**config.mk**
```make
export PLATFORM = asap7
export DESIGN_NAME = battle_turn_ctrl
export DESIGN_NICKNAME = d
export VERILOG_FILES = /design/src/rtl/battle_turn_ctrl.sv
export SDC_FILE = /design/constraint.sdc
export NUM_CORES = 1
export LEC_CHECK = 0
export BUFFER_PORTS_ARGS = -buffer_cell BUFx2_ASAP7_75t_R
export CAP_MARGIN = 5
export CORE_MARGIN = 1.2
export CORE_UTILIZATION = 53
export CORNER = TC
export CTS_BUF_LIST = BUFx4_ASAP7_75t_R BUFx8_ASAP7_75t_R
export CTS_CLUSTER_SIZE = 20
export DETAILED_ROUTE_END_ITERATION = 8
export PLACE_DENSITY = 0.76
export SYNTH_ARGS = -nofsm -noshare
export SYNTH_HDL_FRONTEND = slang
export SYNTH_SLANG_ARGS = --single-unit
```
**constraint.sdc**
```tcl
# times in ps, capacitances in fF
create_clock -name clk -period 415 [get_ports clk]
set_clock_uncertainty 15 [all_clocks]
set_input_delay 20.75 -clock clk [delete_from_list [all_inputs] [get_ports clk]]
set_output_delay 20.75 -clock clk [all_outputs]
set_load 0.5 [all_outputs]
```
**src/rtl/battle_turn_ctrl.sv**
```systemverilog
// Two-player turn sequencer: conditions the attack/new-game keys, samples the
// GARO random word, applies saturating damage and tracks the winner.
module battle_turn_ctrl #(
   parameter int W          = 4,
   parameter int HP_INIT    = 9,
   parameter int DMG        = 3,
   parameter int HIT_THRESH = 7,
   parameter int SETTLE     = 4
) (
   input  logic         clk,
   input  logic         reset,
   input  logic         key_attack_n,
   input  logic         key_new_n,
   input  logic [W-1:0] rand_in,
   output logic         rng_run,
   output logic [W-1:0] hp_p1,
   output logic [W-1:0] hp_p2,
   output logic         turn,
   output logic         hit,
   output logic         busy,
   output logic         game_over,
   output logic         winner
);

   localparam logic [W-1:0] HP_INIT_V   = W'(HP_INIT);
   localparam logic [W-1:0] DMG_V       = W'(DMG);
   localparam logic [W-1:0] THRESH_V    = W'(HIT_THRESH);
   localparam logic [3:0]   SETTLE_LAST = 4'(SETTLE - 1);

   typedef enum logic [2:0] {
      S_IDLE,
      S_SAMPLE,
      S_RESOLVE,
      S_CHECK,
      S_OVER
   } state_t;

   state_t         state_q, state_d;
   logic [3:0]     cnt_q, cnt_d;
   logic [W-1:0]   sample_q, sample_d;
   logic [W-1:0]   hp_p1_q, hp_p1_d;
   logic [W-1:0]   hp_p2_q, hp_p2_d;
   logic           turn_q, turn_d;
   logic           hit_q, hit_d;
   logic           winner_q, winner_d;

   logic           atk_s1_q, atk_s2_q, atk_prev_q;
   logic           new_s1_q, new_s2_q, new_prev_q;
   logic           atk_pulse, new_pulse;
   logic [W-1:0]   def_hp;

   function automatic logic [W-1:0] sat_sub(input logic [W-1:0] hp);
      return (hp >= DMG_V) ? (hp - DMG_V) : '0;
   endfunction

   // Keys are released-high, so the synchronizers come out of reset at 1
   always_ff @(posedge clk or negedge reset) begin
      if (!reset) begin
         atk_s1_q   <= 1'b1;
         atk_s2_q   <= 1'b1;
         atk_prev_q <= 1'b1;
         new_s1_q   <= 1'b1;
         new_s2_q   <= 1'b1;
         new_prev_q <= 1'b1;
      end else begin
         atk_s1_q   <= key_attack_n;
         atk_s2_q   <= atk_s1_q;
         atk_prev_q <= atk_s2_q;
         new_s1_q   <= key_new_n;
         new_s2_q   <= new_s1_q;
         new_prev_q <= new_s2_q;
      end
   end

   assign atk_pulse = atk_prev_q & ~atk_s2_q;
   assign new_pulse = new_prev_q & ~new_s2_q;

   always_ff @(posedge clk or negedge reset) begin
      if (!reset) begin
         state_q  <= S_IDLE;
         cnt_q    <= '0;
         sample_q <= '0;
         hp_p1_q  <= HP_INIT_V;
         hp_p2_q  <= HP_INIT_V;
         turn_q   <= 1'b0;
         hit_q    <= 1'b0;
         winner_q <= 1'b0;
      end else begin
         state_q  <= state_d;
         cnt_q    <= cnt_d;
         sample_q <= sample_d;
         hp_p1_q  <= hp_p1_d;
         hp_p2_q  <= hp_p2_d;
         turn_q   <= turn_d;
         hit_q    <= hit_d;
         winner_q <= winner_d;
      end
   end

   assign def_hp = turn_q ? hp_p1_q : hp_p2_q;

   always_comb begin
      state_d  = state_q;
      cnt_d    = cnt_q;
      sample_d = sample_q;
      hp_p1_d  = hp_p1_q;
      hp_p2_d  = hp_p2_q;
      turn_d   = turn_q;
      hit_d    = hit_q;
      winner_d = winner_q;
      unique case (state_q)
         S_IDLE: begin
            // New game takes priority over a simultaneous attack
            if (new_pulse) begin
               hp_p1_d = HP_INIT_V;
               hp_p2_d = HP_INIT_V;
               turn_d  = 1'b0;
               hit_d   = 1'b0;
            end else if (atk_pulse) begin
               cnt_d   = '0;
               state_d = S_SAMPLE;
            end
         end
         S_SAMPLE: begin
            cnt_d = cnt_q + 4'd1;
            if (cnt_q == SETTLE_LAST) begin
               sample_d = rand_in;
               state_d  = S_RESOLVE;
            end
         end
         S_RESOLVE: begin
            hit_d = (sample_q > THRESH_V);
            if (sample_q > THRESH_V) begin
               if (turn_q) hp_p1_d = sat_sub(hp_p1_q);
               else        hp_p2_d = sat_sub(hp_p2_q);
            end
            state_d = S_CHECK;
         end
         S_CHECK: begin
            if (def_hp == '0) begin
               winner_d = turn_q;
               state_d  = S_OVER;
            end else begin
               turn_d  = ~turn_q;
               state_d = S_IDLE;
            end
         end
         S_OVER: begin
            if (new_pulse) begin
               hp_p1_d  = HP_INIT_V;
               hp_p2_d  = HP_INIT_V;
               turn_d   = 1'b0;
               hit_d    = 1'b0;
               winner_d = 1'b0;
               state_d  = S_IDLE;
            end
         end
         default: state_d = S_IDLE;
      endcase
   end

   assign busy      = (state_q == S_SAMPLE) || (state_q == S_RESOLVE) || (state_q == S_CHECK);
   assign game_over = (state_q == S_OVER);
   assign rng_run   = (state_q != S_OVER);
   assign hp_p1     = hp_p1_q;
   assign hp_p2     = hp_p2_q;
   assign turn      = turn_q;
   assign hit       = hit_q;
   assign winner    = winner_q;

endmodule

```
==> results by group <==
Route
  – Post-detailed-route count of antenna-violating nets: 0
  – Via density per instance: 6.238
  – Residual DRC count: 0
  – Length of routed M3 wiring: 168 µm
  – Total via count in the routed design: 1441
  – Drt pass-1 iters: 3
  – 1st-iter DRT viols: 52
  – Wire length on M2: 131 µm
  – Final Routed Wirelength: 351 µm
  – Routed WL per cell: 1.519 µm
  – M4 routed WL: 44 µm

Clock network
  – Clock Tree Buf Depth: 2
  – Total number of H-tree levels: 1
  – Clock tree sinks: 25
  – CTS root buf: BUFx4_ASAP7_75t_R
  – Clock Pin Slew Worst Setup and Hold Paths: 26 ps
  – # Post-CTS Setup Buffers: 0
  – Number of buffers created by CTS: 3
  – Worst skew pair latency: 53 ps
  – Clock tree from TritonCTS: built

Logic synthesis
  – Post-synthesis instance total: 134
  – Share of the synthesized area in the top cell type: 49.69%
  – Post-synthesis async set-or-reset flop share: 100.0%
  – Largest area contributor in the synthesized netlist: DFFASRHQNx1_ASAP7_75t_R
  – Cell area after technology mapping: 19.07 µm²
  – Most frequent cell after synthesis: DFFASRHQNx1_ASAP7_75t_R
  – Leading cell types by count after synthesis: DFFASRHQNx1_ASAP7_75t_R, INVx1_ASAP7_75t_R, AO21x1_ASAP7_75t_R
  – Flip-flop cell with the highest count after synthesis: DFFASRHQNx1_ASAP7_75t_R
  – Portion of the post-synthesis area used by sequential elements: 49.69%
  – Yosys warns: 1
  – Post-Syn Area per Cell: 0.1423 µm²
  – Synth Register Bits: 25
  – Netlist cell types: 28
  – Largest cells by area after synthesis: DFFASRHQNx1_ASAP7_75t_R, INVx1_ASAP7_75t_R, AO21x1_ASAP7_75t_R

Worst setup path
  – Critical path data arrival time: 319 ps
  – Critical path buffer and inverter count: 0
  – Cell type with the highest occurrence count on the critical path: AO32x1_ASAP7_75t_R
  – Largest delay contributor family on the critical path: flip-flops
  – Required time at the worst-slack endpoint: 437 ps
  – Largest fanout on the critical path: 15
  – Setup Crit Path Kind: reg2reg
  – Ordered list of cells on the worst path: NAND2x2, OR3x1, AO32x1, AO32x1
  – Worst setup SP type: flop
  – CP max stage delay: 110 ps
  – Slowest cell on crit path: DFFASRHQNx1_ASAP7_75t_R
  – Kind of end point of the critical path: flop

Final layout
  – Number of diodes added for antenna fixing: 0
  – Layout overhead on the synthesized area: 23.93%
  – Number of fill cells: 183
  – # nets final: 198
  – Fraction of layout cells with a size suffix above 1: 29.10%

Flow run
  – Max Cap Viol: 0

Timing
  – Post-layout worst setup margin: 117.4 ps
  – Number of failing hold endpoints at the final stage: 0
  – Worst Tran Pin Value: 122.0 ps
  – Total Neg Setup Slack: 0 ps
  – Fmax: 3361 MHz
  – Setup repair after global routing missed its margin: false
  – Max-slew violations: 0
  – Number of setup violations in the final report: 0
  – Max-slew headroom: 61.88%
  – Final period demand of the worst path: 297.6 ps
  – Share of the clock period used by the worst path after layout: 71.70%

Worst hold path
  – Worst hold path type: in2reg

Global route
  – Via count of the first global-routing pass: 1309
  – Maximum number of pins on one net before global-route repair: 16
  – Total gr overflow: 0
  – Wire length of the first global-routing pass: 579 µm
  – Total global routing track utilization: 6.342%

Place
  – Half-perimeter wire length after detailed placement: 257.5 µm
  – Port bufs: 18
  – Routability Congestion: 0.4887
  – Minimum setup slack after placement: 125.6 ps

Die
  – Core outline area: 33.68 µm²
  – Die outline height: 8.398 µm
  – Horizontal extent of the die: 8.398 µm
  – Effective utilization at floorplan: 56.62%
  – Number of top-level pins: 22
  – Total number of placement rows: 21
  – Die ar.: 70.53 µm²

Power and ir drop
  – Total power density per cell area: 12610 nW/µm²
  – VDD IR-drop max: 3131 µV
  – Static power due to leakage: 15.94 nW

Run status
  – Outcome: completed
[sequential cells by signal, indices dropped and copies added, names as in the netlist]
register and cells:
cnt_q 4, sample_q 1, turn 1, atk_s1_q 1, atk_s2_q 1, new_prev_q 1
new_s2_q 1, atk_prev_q 1, hp_p1 4, new_s1_q 1, hit 1, hp_p2 4
winner 1, state_q 3
[metal layers]
metal	global-route usage [%]	up-vias	part of all wire [%]
M7	0	-	0
M6	0	0	0
M5	1.245	0	1.7
M4	2.385	11	13
M3	12.56	96	48
M2	14.90	776	37
M1	-	558	-
[final cells by class]
type                    instances  area (µm²)  share of cell area (%)
tie cells                      25       1.094                   4.627
flip-flops and latches         25       9.477                   40.10
multi-input cells              78       8.004                   33.87
well taps                      42       1.225                   5.182
clock buffers                   4      0.4082                   1.727
repair buffers                 31       2.260                   9.562
inverters                      26       1.166                   4.935
[layout by cell type, fill, tap and decap left out]
| cell | synthesis | final |
|---|---|---|
| AOI211x1_ASAP7_75t_R | 1 | 1 |
| AO21x2_ASAP7_75t_R | 1 | 1 |
| DFFASRHQNx1_ASAP7_75t_R | 25 | 25 |
| OAI22x1_ASAP7_75t_R | 1 | 1 |
| OA211x2_ASAP7_75t_R | 5 | 5 |
| AO221x1_ASAP7_75t_R | 2 | 2 |
| AND5x1_ASAP7_75t_R | 4 | 4 |
| BUFx2_ASAP7_75t_R | 2 | 31 |
| NAND2x1_ASAP7_75t_R | 8 | 8 |
| AO22x1_ASAP7_75t_R | 1 | 1 |
| AO32x1_ASAP7_75t_R | 6 | 6 |
| OA21x2_ASAP7_75t_R | 5 | 5 |
| AO21x1_ASAP7_75t_R | 9 | 9 |
| TIEHIx1_ASAP7_75t_R | 1 | 25 |
| NOR2x1_ASAP7_75t_R | 3 | 3 |
| INVx1_ASAP7_75t_R | 24 | 24 |
| NAND2x2_ASAP7_75t_R | 1 | 1 |
| AOI22x1_ASAP7_75t_R | 1 | 1 |
| OR4x1_ASAP7_75t_R | 4 | 4 |
| INVx2_ASAP7_75t_R | 2 | 2 |
| OAI21x1_ASAP7_75t_R | 3 | 3 |
| OR2x2_ASAP7_75t_R | 2 | 2 |
| OR3x1_ASAP7_75t_R | 7 | 7 |
| AND2x2_ASAP7_75t_R | 4 | 4 |
| AND3x1_ASAP7_75t_R | 4 | 4 |
| BUFx4_ASAP7_75t_R | 0 | 4 |
| AND4x1_ASAP7_75t_R | 6 | 6 |
[where the power goes]
group          total, mW  switching, mW  internal, mW
Combinational      0.131         0.0609        0.0699
Sequential         0.130         0.0369        0.0926
Clock             0.0376         0.0202        0.0174
Total              0.298          0.118         0.180
[worst register-to-register path, delay by kind of cell, from the launching register on]
family,cells,stage delay (ps)
AND/OR/NAND/NOR,2,89
flip-flops,1,110
AO/OA/AOI/OAI,2,67
[worst paths after layout]
path	startpoint	end	slack, ps	cells past startpoint
worst min-delay path	key_new_n	new_s1_q	3	4
min in group asynchronous	reset	hp_p1[3]	8	4
worst max register to register	state_q[0]	hp_p1[2]	117	4
max in group asynchronous	reset	hp_p2[1]	306	5
worst min register to register	new_s1_q	new_s2_q	29	1
worst max-delay path	state_q[0]	hp_p1[2]	117	4
[repair_timing]
| action | CTS | global route |
|---|---|---|
| gates resized for setup | 0 | 0 |
| hold buffers | 12 | 1 |
| endpoints found under the hold margin | 28 | 1 |
[cell families (layout without fill, tap and decap cells)]
logic type | after synthesis | in the layout | synth area share, %
buf+inv | 30 | 61 | 8.104
other cells | 1 | 25 | 0.2294
flops | 25 | 25 | 49.69
simple gates | 43 | 43 | 21.41
compound gates | 35 | 35 | 20.57
[metrics by stage]
| stage | cell area (µm²) | hold slack, ps | cells | power, mW | utilization [%] |
|---|---|---|---|---|---|
| CTS | 23.56 | 0.1087 | 230 | 0.2978 | 69.96 |
| global route | 23.63 | 0.6708 | 231 | 0.3106 | 70.17 |
| detailed placement | 22.28 | 11.25 | 214 | 0.2593 | 66.15 |
| finish | 23.63 | 2.949 | 231 | 0.2980 | 70.17 |
| global placement | 22.28 | 11.28 | 214 | 0.2564 | 66.15 |
| floorplan | 20.12 | -20.92 | 158 | 0.2324 | - |
(Power assumes the default switching activity.)
